$ cat src/rtl/priority_arbiter_if.sv
// Request/grant bundle between a set of requesters and the priority arbiter.
// The arbiter connects to the slave modport; the requester side uses master.
interface priority_arbiter_if #(
    parameter int N = 8,
    parameter int W = $clog2(N)
);
    logic [N-1:0] req;
    logic         ack;
    logic [W-1:0] idx;
    logic [N-1:0] grant;
    logic         valid;

    modport master (
        output req,
        output ack,
        input  idx,
        input  grant,
        input  valid
    );

    modport slave (
        input  req,
        input  ack,
        output idx,
        output grant,
        output valid
    );
endinterface

$ cat src/rtl/priority_arbiter.sv
// Registered N-way arbiter with fixed-priority or round-robin selection.
// A grant is held until acknowledged, followed by one idle bubble cycle.
module priority_arbiter #(
    parameter int N    = 8,
    parameter int MODE = 0
) (
    input  logic                 clk,
    input  logic                 rst,
    priority_arbiter_if.slave    bus
);
    localparam int W = $clog2(N);

    typedef enum logic {
        IDLE  = 1'b0,
        GRANT = 1'b1
    } state_t;

    state_t       state_q, state_d;
    logic [W-1:0] idx_q, idx_d;
    logic [N-1:0] grant_q, grant_d;
    logic         valid_q, valid_d;
    logic [W-1:0] ptr_q, ptr_d;
    logic [W-1:0] winner;

    // Fixed mode: highest set bit wins. Round-robin: search ptr downward, wrapping.
    always_comb begin
        logic found;
        int   cand;
        logic [W-1:0] pos;
        winner = '0;
        found  = 1'b0;
        cand   = 0;
        pos    = '0;
        if (MODE == 0) begin
            for (int i = 0; i < N; i++) begin
                pos = W'(i);
                if (bus.req[pos]) winner = pos;
            end
        end else begin
            for (int off = 0; off < N; off++) begin
                cand = int'(ptr_q) - off;
                if (cand < 0) cand = cand + N;
                pos = W'(cand);
                if (!found && bus.req[pos]) begin
                    winner = pos;
                    found  = 1'b1;
                end
            end
        end
    end

    // NOTE: every output of this block gets a default first, so no latch can be inferred.
    always_comb begin
        state_d = state_q;
        idx_d   = idx_q;
        grant_d = grant_q;
        valid_d = valid_q;
        ptr_d   = ptr_q;
        case (state_q)
            IDLE: begin
                idx_d   = '0;
                grant_d = '0;
                valid_d = 1'b0;
                if (|bus.req) begin
                    state_d = GRANT;
                    idx_d   = winner;
                    grant_d = N'(1) << winner;
                    valid_d = 1'b1;
                end
            end
            GRANT: begin
                if (bus.ack) begin
                    state_d = IDLE;
                    idx_d   = '0;
                    grant_d = '0;
                    valid_d = 1'b0;
                    if (MODE == 1) ptr_d = (idx_q == '0) ? W'(N - 1) : idx_q - 1'b1;
                end
            end
            default: state_d = IDLE;
        endcase
    end

    // NOTE: state registers use non-blocking assignments so all of them update together at the edge.
    always_ff @(posedge clk) begin
        if (rst) begin
            state_q <= IDLE;
            idx_q   <= '0;
            grant_q <= '0;
            valid_q <= 1'b0;
            ptr_q   <= W'(N - 1);
        end else begin
            state_q <= state_d;
            idx_q   <= idx_d;
            grant_q <= grant_d;
            valid_q <= valid_d;
            ptr_q   <= ptr_d;
        end
    end

    assign bus.idx   = idx_q;
    assign bus.grant = grant_q;
    assign bus.valid = valid_q;
endmodule

$ cat src/flat_wrapper.sv
// flat-port wrapper written by rule: the top's interface ports become plain ports
module priority_arbiter_flat 
#(
    parameter int N    = 8,
    parameter int MODE = 0
)
  (clk, rst, bus_req, bus_ack, bus_idx, bus_grant, bus_valid);
  priority_arbiter_if #(.N(N)) bus_i ();
  input  logic clk;
  input  logic rst;
  input wire logic [$bits(bus_i.req)-1:0] bus_req;
  input wire logic [$bits(bus_i.ack)-1:0] bus_ack;
  output wire logic [$bits(bus_i.idx)-1:0] bus_idx;
  output wire logic [$bits(bus_i.grant)-1:0] bus_grant;
  output wire logic [$bits(bus_i.valid)-1:0] bus_valid;
  assign bus_i.req = bus_req;
  assign bus_i.ack = bus_ack;
  assign bus_idx = bus_i.idx;
  assign bus_grant = bus_i.grant;
  assign bus_valid = bus_i.valid;
  priority_arbiter #(.N(N), .MODE(MODE)) u_core (.clk(clk), .rst(rst), .bus(bus_i));
endmodule
$ cat config.mk
export PLATFORM = ihp-sg13g2
export DESIGN_NAME = priority_arbiter_flat
export DESIGN_NICKNAME = d
export VERILOG_FILES = /design/src/rtl/priority_arbiter_if.sv /design/src/rtl/priority_arbiter.sv /design/src/flat_wrapper.sv
export SDC_FILE = /design/constraint.sdc
export NUM_CORES = 1
export LEC_CHECK = 0
export ABC_AREA = 1
export BUFFER_PORTS_ARGS = -buffer_cell sg13g2_buf_2
export CORE_AREA = 22 22 85 88
export DETAILED_ROUTE_END_ITERATION = 16
export DIE_AREA = 0 0 107 110
export GPL_TIMING_DRIVEN = 0
export PLACE_DENSITY = 0.49
export SETUP_SLACK_MARGIN = 0.05
export SLEW_MARGIN = 15
export SYNTH_ARGS = -nofsm -noshare
export SYNTH_HDL_FRONTEND = slang
export SYNTH_SLANG_ARGS = --single-unit
$ cat constraint.sdc
create_clock -name clk -period 1.45 [get_ports clk]
set_clock_uncertainty 0.15 [all_clocks]
set_input_delay 0.145 -clock clk [delete_from_list [all_inputs] [get_ports clk]]
set_output_delay 0.145 -clock clk [all_outputs]
set_load 0.03 [all_outputs]
$ cat ihp-sg13g2_excerpts/config.mk
# From ihp-sg13g2/config.mk (excerpt)
# The design's config.mk overrides what is set with ?=.
export DONT_USE_CELLS += \
sg13g2_lgcp_1 \
sg13g2_sighold \
sg13g2_slgcp_1 \
sg13g2_dfrbp_2
export IO_PLACER_V ?= Metal2
export IO_PLACER_H ?= Metal3
export CORE_MARGIN ?= 17.5
export PLACE_DENSITY ?= 0.65
export MIN_ROUTING_LAYER    ?= Metal2
export MAX_ROUTING_LAYER    ?= Metal5
$ cat ihp-sg13g2_excerpts/tech.lef
# From ihp-sg13g2/lef/sg13g2_tech.lef (excerpt)
LAYER Metal1
  TYPE ROUTING ;
  DIRECTION HORIZONTAL ;
  PITCH 0.42 ;
  WIDTH 0.16 ;
END Metal1
LAYER Metal2
  TYPE ROUTING ;
  DIRECTION VERTICAL ;
  PITCH 0.48 ;
  WIDTH 0.20 ;
END Metal2
LAYER Metal3
  TYPE ROUTING ;
  DIRECTION HORIZONTAL ;
  PITCH 0.42 ;
  WIDTH 0.20 ;
END Metal3
LAYER Metal4
  TYPE ROUTING ;
  DIRECTION VERTICAL ;
  PITCH 0.48 ;
  WIDTH 0.20 ;
END Metal4
LAYER Metal5
  TYPE ROUTING ;
  DIRECTION HORIZONTAL ;
  PITCH 0.42 ;
  WIDTH 0.20 ;
END Metal5
# From ihp-sg13g2/lef/sg13g2_stdcell.lef (excerpt)
SITE CoreSite
  CLASS CORE ;
  SIZE 0.48 BY 3.78 ;
END CoreSite
$ cat ihp-sg13g2_excerpts/setRC.tcl
# From ihp-sg13g2/setRC.tcl (excerpt)
# kohm/um and pF/um, for estimates until the routed wires are extracted.
set_layer_rc -layer Metal2 -resistance 2.53519E-03 -capacitance 1.69121E-04
set_layer_rc -layer Metal3 -resistance 1.54329E-03 -capacitance 1.82832E-04
set_layer_rc -layer Metal4 -resistance 6.31424E-04 -capacitance 1.66454E-04
set_layer_rc -layer Metal5 -resistance 6.84051E-04 -capacitance 8.57431E-05
set_wire_rc -signal -resistance 2.07259E-03 -capacitance 1.73072E-04
set_wire_rc -clock -resistance 2.48603E-03 -capacitance 1.44812E-04
$ cat ihp-sg13g2_excerpts/cells.lib
/* Parts of the Liberty data used for synthesis and timing (excerpt, values as in the source).
   Cells: for some kinds of gate, the type with the most instances after synthesis of run 1. It also
   covers part of the worst setup path after synthesis of run 1. Some of that path's arcs have their
   delay table, with only the index points near the path's slews and loads. Other cells, attributes
   and tables are omitted. */
/* ihp-sg13g2/lib/sg13g2_stdcell_typ_1p20V_25C.lib */
library (sg13g2_stdcell_typ_1p20V_25C) {
  delay_model : table_lookup;
  capacitive_load_unit (1,pf);
  leakage_power_unit : "1pW";
  time_unit : "1ns";
  voltage_unit : "1V";
  nom_temperature : 25;
  nom_voltage : 1.2;
  operating_conditions (sg13g2_stdcell_typ_1p20V_25C) {
    process : 1;
    temperature : 25;
    voltage : 1.2;
  }
  lu_table_template (TIMING_DELAY_7x7ds1) {
    variable_1 : input_net_transition;
    variable_2 : total_output_net_capacitance;
  }
  cell (sg13g2_a21oi_1) {
    area : 9.072;
    cell_leakage_power : 114.477;
    pin (Y) {
      direction : "output";
      function : "!((A1*A2)+B1)";
      timing () {
        related_pin : "A2";
        timing_sense : negative_unate;
        timing_type : combinational;
        cell_rise (TIMING_DELAY_7x7ds1) {
          index_1 ("0.0186, 0.0966");
          index_2 ("0.001, 0.0234, 0.039");
          values ( \
            "0.0549455, 0.186451, 0.276798", \
            "0.0831245, 0.219637, 0.310125" \
          );
        }
      }
    }
    pin (A1) {
      direction : "input";
      capacitance : 0.00301392;
      rise_capacitance : 0.00298592;
      fall_capacitance : 0.00304192;
    }
    pin (A2) {
      direction : "input";
      capacitance : 0.00304949;
      rise_capacitance : 0.00309582;
      fall_capacitance : 0.00300316;
    }
    pin (B1) {
      direction : "input";
      capacitance : 0.00287829;
      rise_capacitance : 0.0029488;
      fall_capacitance : 0.00280779;
    }
  }
  cell (sg13g2_buf_4) {
    area : 14.5152;
    pin (X) {
      direction : "output";
      function : "A";
      timing () {
        related_pin : "A";
        timing_sense : positive_unate;
        timing_type : combinational;
        cell_rise (TIMING_DELAY_7x7ds1) {
          index_1 ("0.0186, 0.0966");
          index_2 ("0.001, 0.0936");
          values ( \
            "0.0708627, 0.146472", \
            "0.112562, 0.189354" \
          );
        }
      }
    }
    pin (A) {
      direction : "input";
      capacitance : 0.00370215;
      rise_capacitance : 0.0038592;
      fall_capacitance : 0.00354511;
    }
  }
  cell (sg13g2_dfrbpq_1) {
    area : 48.9888;
    cell_leakage_power : 510.516;
    pin (Q) {
      direction : "output";
      function : "IQ";
    }
    pin (CLK) {
      direction : "input";
      capacitance : 0.00276968;
      rise_capacitance : 0.00296935;
      fall_capacitance : 0.00253673;
    }
    pin (D) {
      direction : "input";
      capacitance : 0.00141962;
      rise_capacitance : 0.00140953;
      fall_capacitance : 0.00142972;
    }
    pin (RESET_B) {
      direction : "input";
      capacitance : 0.00508666;
      rise_capacitance : 0.00509659;
      fall_capacitance : 0.00507838;
    }
    ff (IQ,IQN) {
      clear : "RESET_B'";
      clocked_on : "CLK";
      next_state : "D";
    }
  }
  cell (sg13g2_inv_1) {
    area : 5.4432;
    pin (Y) {
      direction : "output";
      function : "!(A)";
      timing () {
        related_pin : "A";
        timing_sense : negative_unate;
        timing_type : combinational;
        cell_fall (TIMING_DELAY_7x7ds1) {
          index_1 ("0.0186, 0.0966");
          index_2 ("0.001, 0.0234");
          values ( \
            "0.0198838, 0.0721482", \
            "0.0396842, 0.11785" \
          );
        }
      }
    }
    pin (A) {
      direction : "input";
      capacitance : 0.00286745;
      rise_capacitance : 0.0029192;
      fall_capacitance : 0.00281571;
    }
  }
  cell (sg13g2_nand2_1) {
    area : 7.2576;
    cell_leakage_power : 81.2456;
    pin (Y) {
      direction : "output";
      function : "!(A*B)";
      timing () {
        related_pin : "A";
        timing_sense : negative_unate;
        timing_type : combinational;
        cell_fall (TIMING_DELAY_7x7ds1) {
          index_1 ("0.0186, 0.0966");
          index_2 ("0.001, 0.0234");
          values ( \
            "0.0301493, 0.124142", \
            "0.0529312, 0.165599" \
          );
        }
      }
    }
    pin (A) {
      direction : "input";
      capacitance : 0.00288593;
      rise_capacitance : 0.00292764;
      fall_capacitance : 0.00284422;
    }
    pin (B) {
      direction : "input";
      capacitance : 0.00297812;
      rise_capacitance : 0.00309603;
      fall_capacitance : 0.0028602;
    }
  }
  cell (sg13g2_nor2_2) {
    area : 10.8864;
    pin (Y) {
      direction : "output";
      function : "!(A+B)";
      timing () {
        related_pin : "B";
        timing_sense : negative_unate;
        timing_type : combinational;
        cell_rise (TIMING_DELAY_7x7ds1) {
          index_1 ("0.0186, 0.0966, 0.174");
          index_2 ("0.001, 0.0234, 0.039");
          values ( \
            "0.0310609, 0.0993172, 0.144975", \
            "0.0515849, 0.133242, 0.179925", \
            "0.062146, 0.161613, 0.212425" \
          );
        }
      }
    }
    pin (A) {
      direction : "input";
      capacitance : 0.00580332;
      rise_capacitance : 0.0057576;
      fall_capacitance : 0.00584904;
    }
    pin (B) {
      direction : "input";
      capacitance : 0.00560432;
      rise_capacitance : 0.00575112;
      fall_capacitance : 0.00545751;
    }
  }
}
# --- Cells and area after synthesis of run 1, for the excerpt's cell types ---
synth_cell_usage:
  columns: ["cell_type", "count", "area_um2"]
  rows:
  - ["nand2_1", 20, 145.2]
  - ["a21oi_1", 15, 136.1]
  - ["dfrbpq_1", 13, 636.9]
  - ["inv_1", 9, 49.0]
  - ["nor2_2", 5, 54.4]
  - ["buf_4", 1, 14.5]
  - ["other types (9)", 17, 161.4]
  - ["total", 80, 1197.5]

# --- Slew, load and delay along the worst setup path after synthesis of run 1 ---
# No wires, ideal clock.
synth_path_start:
  path_kind: "reg-to-reg"
  launch_clock_arrival_ns: 0.0000
synth_path_arcs:
  columns: ["cell_type", "arc", "edges", "input_slew_ns", "load_pF", "cell_delay_ns"]
  rows:
  - ["dfrbpq_1", "CLK to Q", "rise to rise", 0.0000, 0.0175, 0.1954]
  - ["inv_1", "A to Y", "rise to fall", 0.0807, 0.0142, 0.0786]
  - ["nor2_2", "B to Y", "fall to rise", 0.0599, 0.0126, 0.0811]
  - ["buf_4", "A to X", "rise to rise", 0.0755, 0.0294, 0.1248]
  - ["nand2_1", "A to Y", "rise to fall", 0.0480, 0.0030, 0.0478]
  - ["a21oi_1", "A2 to Y", "fall to rise", 0.0443, 0.0014, 0.0667]
synth_capture:
  arrival_ns: 0.5944
  required_ns: 1.1738
  path_slack_ns: 0.5795

==> impl_results.md, run 1 <==
* Core Box Area at 0.004041 mm²
* Wl on Metal2 at 1.316 mm
* Synthesized netlist cell count at 80
* CP max-delay cell: dfrbpq_1
* Avg Vias per Cell at 4.769
* Crit-path max FO at 8
* Max incr delay on CP at 0.24 ns
* Worst setup EP type: register
* Area of placed instances at 0.001499 mm²
* Syn. warnings at 1
* Post-CTS setup buffer count at 0
* CP Launch Type: register
* # fillers at 278
* Seq cells post-synth at 13
* Status: complete, no violations
* Final slew viol count at 0
* Min-Delay Path Class: input port to register
* CP bufs+invs at 3
* Top-count cell post-synth: nand2_1
* Minimum clock period after layout at 1.181 ns
* Worst slew pin tran at 0.2041 ns
* Ranking of synthesized cells by area: dfrbpq_1, nand2_1, a21oi_1, nand2_2, nor2_2
* CTS Buf Count at 3
* Share of cells above drive strength 1 at 29.75%
* Multi-input gate area at 482.6 µm²
* Hold-fix buffers, CTS at 1
* CTS tree: done
* Crit-path cells: inv_1 -> nor2_2 -> buf_4 -> buf_1 -> nand2_1 -> a21oi_1
* WL Metal3 at 1.093 mm
* Setup violations, final at 0
* Antenna diodes at 0
* Antenna Nets Post-Route at 0
* Clk sinks at 13
* Hold slack at 0.02943 ns
* WHS Endpoint: u_core.bus.grant[7]
* Leakage power at 158.6 nW
* Wirelength per Cell at 20.17 µm
* Max_slew headroom at 91.86%
* Row count at 17
* Share of the synthesized area in the top cell type at 53.18%
* Largest area contributor in the netlist: dfrbpq_1
* First-pass GRT wire length at 3.787 mm
* RSZ-0062 raised after global routing: no
* DP Wirelength at 2.055 mm
* I/O Buffers at 22
* Fmax at 846.7 MHz
* Syn Area/Cell at 14.97 µm²
* Worst-skew pair later-pin latency at 0.17 ns
* Ys flop type: dfrbpq_1
* HP Start: bus_req[7]
* Commonest cells post-synth: nand2_1, a21oi_1, dfrbpq_1
* Clock tree buffer depth at 2
* Setup TNS at 0 ns
* CTS root buffer: buf_2
* Drt drc at 0
* H-tree levels at 1
* Synth cell types at 15
* Largest net degree at the start of global routing at 9
* Delay-heaviest family, CP: buffers and inverters
* Initial DRT Pass Iterations at 4
* Top-level port count at 23
* Vias at 577
* Required time of the worst setup path at 1.35 ns
* Number of global-route vias before repair at 655
* Worst EP arrival at 1.08 ns
* Reg-to-reg endpoint: u_core.bus.grant[1]
* NumNets Final at 133
* Layout area overhead at 29.24%
* Final hold viol count at 0
* Die ar. at 0.01177 mm²
* Max-fanout violation count at 0
* Mapped Area at 0.001198 mm²
* Design area at 0.001548 mm²
* Initial Util at 29.64%
* Die Height at 110 µm
* Part of the cycle the worst path needs at 81.45%
* Max-cap violations at 0
* Post-cts resize count at 0
* Initial antenna violation count at 0
* Gr usage total at 3.064%
* Register area at 636.9 µm²
* Number of tapcells at 0
* Seq/Total Area, Yosys at 53.18%
* Routed Metal4 length at 31 µm
* Hold path cells at 3
* Initial DRC count at 16
* PwrDens at 451.8 mW/mm²
* Final GP Congestion at 0.4950
* Reg-to-Reg Start: u_core.state_q
* Critical setup path kind: register to register
* Final WL at 2.441 mm
* Chip width at 107 µm
* R2r worst-path depth at 6
* Flop2flop setup slack at 0.27 ns
* Peak supply drop at 2.150 mV
* Clock edge transition at the registers on the reported setup and hold paths at 0.08 ns
* Total gr overflow at 0
* CP Depth at 6
## cell usage in the layout (no fill, tap or decap)
master         instances
a22oi_1                1
dfrbpq_1              13
nor3_1                 1
nor2_1                 4
inv_1                 10
nand2_2                5
nand4_1                2
buf_1                  3
nor2_2                 5
buf_4                  1
o21ai_1                1
nand2_1               20
buf_2                 25
tiehi                 13
a21oi_1               15
dlygate4sd3_1          1
nand3b_1               1
## layout make-up
type	instances	area share [%]
repair buffers	25	14.89
flip-flops and latches	13	41.15
clock buffers	3	1.759
plain buffers	2	1.407
multi-input cells	55	31.18
inverters	9	3.165
clock inverters	1	0.3517
tie cells	13	6.096
## logic make-up (layout without fill, tap and decap cells)
group	Yosys count	after routing	share of synthesized area [%]
AO/OA/AOI/OAI	17	17	13.03
buffers and inverters	11	40	5.909
other	1	13	0.6061
flip-flops	13	13	53.18
AND/OR/NAND/NOR	38	38	27.27
## tightest hold or removal path: stages
cell and delay, ns:
buf_2 0.07, a22oi_1 0.08, nor2_1 0.04
## worst max-delay path by stage
stage | from | end | slack [ns]
2_1_floorplan | u_core.state_q | u_core.bus.grant[0] | 0.58
3_3_place_gp | bus_req[2] | u_core.bus.grant[0] | 0.45
3_5_place_dp | u_core.state_q | u_core.bus.grant[5] | 0.28
4_1_cts | u_core.state_q | u_core.bus.grant[5] | 0.23
5_1_grt | u_core.state_q | u_core.bus.grant[4] | 0.15
6_report | u_core.state_q | u_core.bus.grant[1] | 0.27
## where the power goes
group          switching [mW]  internal, mW  total, mW
Sequential            0.00530         0.496      0.502
Clock                  0.0730        0.0437      0.117
Combinational          0.0517        0.0292     0.0809
## metrics by stage
step | total power [mW] | cells | util [%] | setup slack, ns
detailed placement | 0.5933 | 116 | 37.09 | 0.2785
global placement | 0.5908 | 114 | 36.73 | 0.4508
CTS | 0.7115 | 121 | 38.30 | 0.2330
floorplan | 0.5593 | 92 | - | 0.5795
global route | 0.7313 | 121 | 38.30 | 0.1458
finish | 0.6993 | 121 | 38.30 | 0.2690
## flip-flops by register name, summed over array words and instances, names as in the netlist
name              flops
u_core.bus.grant      8
u_core.bus.idx        3
u_core.bus.valid      1
u_core.state_q        1
## routing by layer
metal   vias to the layer above  GRT usage (%)  share of wire, %
Metal1                      333              -                 -
Metal5                        -              0                 0
Metal3                        4          5.000                45
Metal4                        0              0               1.3
Metal2                      240          7.516                54
Power figures use the tool's default switching activity.
==> inputs of run 2 (changes only) <==
==> constraint.sdc (replaced) <==
create_clock -name clk -period 1.25 [get_ports clk]
set_clock_uncertainty 0.15 [all_clocks]
set_input_delay 0.125 -clock clk [delete_from_list [all_inputs] [get_ports clk]]
set_output_delay 0.125 -clock clk [all_outputs]
set_load 0.03 [all_outputs]
==> impl_results.md, run 2 (synthesis results as in run 1) <==
* First-pass GRT wire length at 3.808 mm
* Initial DRC count at 22
* Layout area overhead at 32.27%
* Fmax at 871.4 MHz
* Number of tapcells at 0
* Required time of the worst setup path at 1.15 ns
* Reg-to-Reg Start: u_core.state_q
* Largest net degree at the start of global routing at 9
* Busiest grt layer: Metal2
* NumNets Final at 135
* Minimum clock period after layout at 1.148 ns
* Antenna diodes at 0
* Core Box Area at 0.004041 mm²
* Routing usage on Metal3 at 5.000%
* Max incr delay on CP at 0.36 ns
* Clock tree buffer depth at 2
* Wl on Metal2 at 1.335 mm
* Final slew viol count at 0
* Drt drc at 0
* Status: complete, no violations
* Peak supply drop at 2.774 mV
* RSZ-0062 raised after global routing: no
* WL Metal3 at 1.094 mm
* Antenna Nets Post-Route at 0
* Avg Vias per Cell at 4.740
* Max-cap violations at 0
* Initial Util at 29.64%
* GR Util Metal2 at 7.557%
* CP Launch Type: input port
* Worst EP arrival at 1.05 ns
* Flop2flop setup slack at 0.17 ns
* Crit-path cells: dlygate4sd3_1 -> buf_2 -> nor2_2 -> buf_4 -> buf_2 -> nand2_1 -> a21oi_1
* CTS tree: done
* Metal4 GRT Util at 0%
* PwrDens at 515.7 mW/mm²
* Final hold viol count at 0
* Final WL at 2.460 mm
* Worst slew pin tran at 0.2089 ns
* Initial DRT Pass Iterations at 4
* Most common cell after layout, fill and taps aside: buf_2
* Max_slew headroom at 91.67%
* Clk sinks at 13
* CTS Buf Count at 3
* Number of global-route vias before repair at 660
* Die Height at 110 µm
* Max-fanout violation count at 0
* CP max-delay cell: dlygate4sd3_1
* Worst-skew pair later-pin latency at 0.17 ns
* Top-level port count at 23
* HP Start: bus_req[6]
* Most used cell along the critical path: buf_2
* Post-CTS setup buffer count at 0
* Leakage power at 156.8 nW
* Share of cells above drive strength 1 at 30.89%
* Gr usage total at 3.073%
* Hold path cells at 5
* Total gr overflow at 0
* Final GP Congestion at 0.4950
* Crit-path max FO at 8
* Design area at 0.001584 mm²
* DP Wirelength at 2.055 mm
* Initial antenna violation count at 0
* Vias at 583
* Worst setup EP type: register
* H-tree levels at 1
* Die ar. at 0.01177 mm²
* Setup TNS at 0 ns
* Routed Metal4 length at 31 µm
* Area of placed instances at 0.001499 mm²
* Row count at 17
* Clock edge transition at the registers on the reported setup and hold paths at 0.07 ns
* Reg-to-reg endpoint: u_core.bus.grant[1]
* Wirelength per Cell at 20.00 µm
* Most frequent cells in the layout: buf_2, nand2_1, a21oi_1
* WHS Endpoint: u_core.bus.grant[6]
* I/O Buffers at 22
* CTS root buffer: buf_2
* Max FFs per register at 8
* Part of the cycle the worst path needs at 91.80%
* Critical setup path kind: input port to register
* R2r worst-path depth at 6
* Chip width at 107 µm
* Min-Delay Path Class: input port to register
* Setup violations, final at 0
[run 2: final cells by class]
| cell class | count | area (µm²) |
|---|---|---|
| clock buffer | 3 | 27.22 |
| tie | 13 | 94.35 |
| fill | 276 | 2457 |
| buffer | 2 | 21.77 |
| sequential | 13 | 638.7 |
| inverter | 9 | 48.99 |
| multi-input combinational | 55 | 482.6 |
| clock inverter | 1 | 5.443 |
| timing repair buffer | 27 | 264.9 |
[run 2: per-stage QoR]
stage               setup slack (ns)  utilization, %  power, mW  std cells  hold WS [ns]
floorplan                     0.3795               -     0.6487         92       0.02772
finish                        0.1024           39.20     0.8168        123       0.09666
global placement              0.2521           36.73     0.6854        114        0.1122
CTS                           0.1012           38.75     0.8277        122      0.007310
global route                 0.04856           39.20     0.8537        123       0.09120
detailed placement           0.07855           37.09     0.6883        116        0.1179
[run 2: worst max path at each step]
| stage | from | end | slack, ns |
|---|---|---|---|
| 3_5_place_dp | u_core.state_q | u_core.bus.grant[5] | 0.08 |
| 2_1_floorplan | u_core.state_q | u_core.bus.grant[0] | 0.38 |
| 5_1_grt | bus_ack | u_core.bus.grant[4] | 0.05 |
| 4_1_cts | bus_req[7] | u_core.bus.grant[0] | 0.10 |
| 6_report | bus_ack | u_core.bus.grant[1] | 0.10 |
| 3_3_place_gp | u_core.state_q | u_core.bus.grant[0] | 0.25 |
[run 2: report_power, final]
group / internal (mW) / switching [mW] / total [mW]
Sequential: 0.577 / 0.00617 / 0.583
Combinational: 0.0376 / 0.0607 / 0.0982
Clock: 0.0507 / 0.0850 / 0.136
[run 2: repair_timing]
action                                  CTS  global route
endpoints found under the setup margin    6             5
pin swaps                                 0             1
resized for setup                         1             1
hold buffers                              2             1
endpoints found under the hold margin     4             1
[run 2: per-layer routing]
metal,vias up,share of wire (%)
Metal1,337,-
Metal3,4,44
Metal2,242,54
Metal5,-,0
Metal4,0,1.3
[run 2: worst max-delay path, delay by kind of cell]
family,cells,cell delay (ns)
and+or+nand+nor,2,0.16
AOI/OAI and AO/OA,1,0.07
buffers and inverters,4,0.69
==> inputs of run 3 (changes only) <==
--- a/config.mk
+++ b/config.mk
@@ -7,11 +7,11 @@
 export LEC_CHECK = 0
 export ABC_AREA = 1
 export BUFFER_PORTS_ARGS = -buffer_cell sg13g2_buf_2
-export CORE_AREA = 22 22 85 88
+export CORE_AREA = 18 18 81 84
 export DETAILED_ROUTE_END_ITERATION = 16
-export DIE_AREA = 0 0 107 110
+export DIE_AREA = 0 0 99 102
 export GPL_TIMING_DRIVEN = 0
-export PLACE_DENSITY = 0.49
+export PLACE_DENSITY = 0.53
 export SETUP_SLACK_MARGIN = 0.05
 export SLEW_MARGIN = 15
 export SYNTH_ARGS = -nofsm -noshare
==> impl_results.md, run 3 (synthesis results as in run 1) <==
* Critical setup path kind: register to register
* Worst setup EP type: register
* Worst EP arrival at 0.98 ns
* P_sw at 0.1484 mW
* WL Metal3 at 968 µm
* Flop2flop setup slack at 0.16 ns
* Final hold viol count at 0
* Final WL at 2.335 mm
* Post-CTS setup buffer count at 0
* Logic pwr share at 11.7%
* Vias at 594
* Worst slew pin tran at 0.2055 ns
* Avg Vias per Cell at 4.909
* CTS tree: done
* Antenna diodes at 0
* Total gr overflow at 0
* Required time of the worst setup path at 1.14 ns
* Peak supply drop at 4.473 mV
* Part of the power in registers at 72.0%
* NumNets Final at 133
* Leakage power at 153.6 nW
* Crit-path cells: inv_1 -> nor2_2 -> buf_4 -> buf_2 -> nand2_1 -> a21oi_1
* Reg-to-reg endpoint: u_core.bus.grant[1]
* RSZ-0062 raised after global routing: no
* DP Wirelength at 1.987 mm
* Initial DRT Pass Iterations at 4
* Chip width at 99 µm
* CTS Buf Count at 3
* Setup violations, final at 0
* Antenna Nets Post-Route at 0
* H-tree levels at 1
* Initial Util at 29.86%
* CP max-delay cell: dfrbpq_2
* Int Power at 0.6620 mW
* Largest net degree at the start of global routing at 9
* First-pass GRT wire length at 3.801 mm
* Clock edge transition at the registers on the reported setup and hold paths at 0.07 ns
* Max-cap violations at 0
* Gr usage total at 3.588%
* Number of tapcells at 0
* # fillers at 287
* Wl on Metal2 at 1.351 mm
* Part of the cycle the worst path needs at 86.92%
* CP Launch Type: register
* Share of cells above drive strength 1 at 31.40%
* Initial DRC count at 76
* Max incr delay on CP at 0.23 ns
* CTS root buffer: buf_2
* Minimum clock period after layout at 1.087 ns
* Core Box Area at 0.004010 mm²
* Routed Metal4 length at 16 µm
* Fmax at 920.4 MHz
* Clk sinks at 13
* WHS Endpoint: u_core.bus.grant[3]
* Wirelength per Cell at 19.30 µm
* Max_slew headroom at 91.81%
* PwrDens at 522.5 mW/mm²
* Row count at 17
* R2r worst-path depth at 6
* Die Height at 102 µm
* Register area at 638.7 µm²
* Most common cell after layout, fill and taps aside: buf_2
* Delay-heaviest family, CP: buffers and inverters
* HP Start: bus_ack
* Multi-input gate area at 482.6 µm²
* Switching Fraction at 18.31%
* Final slew viol count at 0
* Hold path cells at 4
* Max-fanout violation count at 0
* Setup TNS at 0 ns
* Max FFs per register at 8
* Crit path launch: u_core.state_q
* Top-level port count at 23
* Clock power frac at 16.3%
* Status: complete, no violations
* Die ar. at 0.01010 mm²
* Pwr Total at 0.8106 mW
* Final GP Congestion at 0.5062
* Reg-to-Reg Start: u_core.state_q
* Most frequent cells in the layout: buf_2, nand2_1, a21oi_1
* CP bufs+invs at 3
* Top Metal Used: Metal4
* Drt drc at 0
* Layout area overhead at 29.55%
* Crit-path max FO at 8
* Clock tree buffer depth at 2
* Number of global-route vias before repair at 649
* Min-Delay Path Class: input port to register
* Initial antenna violation count at 0
* Worst-skew pair later-pin latency at 0.17 ns
* I/O Buffers at 22
* CP Depth at 6
## run 3: cell count changes in the layout (fill, tap and decap cells not counted)
cell           change
dlygate4sd3_1      -2
## run 3: layout make-up
type	instances	share of cell area [%]
clock buffer	3	1.754
buffer	2	1.404
inverter	9	3.158
timing repair buffer	25	14.97
multi-input combinational	55	31.11
clock inverter	1	0.3509
sequential	13	41.17
tie	13	6.082
## run 3: worst max-delay path by stage
stage,to,slack [ns]
4_1_cts,u_core.bus.grant[1],0.11
3_5_place_dp,u_core.bus.grant[1],0.07
2_1_floorplan,u_core.bus.grant[0],0.38
5_1_grt,u_core.bus.idx[1],0.05
6_report,u_core.bus.grant[1],0.16
3_3_place_gp,u_core.bus.grant[1],0.27
## run 3: power by group through the flow
stage / combinational (mW) / clock [mW] / sequential, mW
floorplan: 0.0415 / 0 / 0.607
global placement: 0.0905 / 0 / 0.594
detailed placement: 0.0930 / 0 / 0.594
CTS: 0.0955 / 0.138 / 0.583
global route: 0.107 / 0.158 / 0.583
finish: 0.0950 / 0.132 / 0.584
## run 3: per-stage QoR
step | util, % | std cells | instance area (µm²) | hold slack (ns) | setup slack [ns]
floorplan | - | 92 | 1285 | 0.02772 | 0.3795
global placement | 37.01 | 114 | 1484 | 0.1087 | 0.2728
CTS | 38.64 | 121 | 1550 | 0.003580 | 0.1079
global route | 38.69 | 121 | 1551 | 0.0002547 | 0.05393
finish | 38.69 | 121 | 1551 | 0.009960 | 0.1635
detailed placement | 37.38 | 116 | 1499 | 0.1118 | 0.06822
## run 3: timing repair
item / 4_1_cts / 5_1_grt
resized for setup: 1 / 1
hold endpoints to repair: 3 / 0
hold buffers: 1 / 0
setup endpoints to repair: 1 / 8
## run 3: worst register-to-register path, stage by stage, from the launching register on
cell      delay, ns
dfrbpq_2       0.23
inv_1          0.08
nor2_2         0.09
buf_4          0.12
buf_2          0.13
nand2_1        0.06
a21oi_1        0.10
## run 3: metal layers
layer,global-route usage [%],vias up
Metal1,-,334
Metal4,0,0
Metal3,5.240,6
Metal2,9.544,254
Metal5,0,-
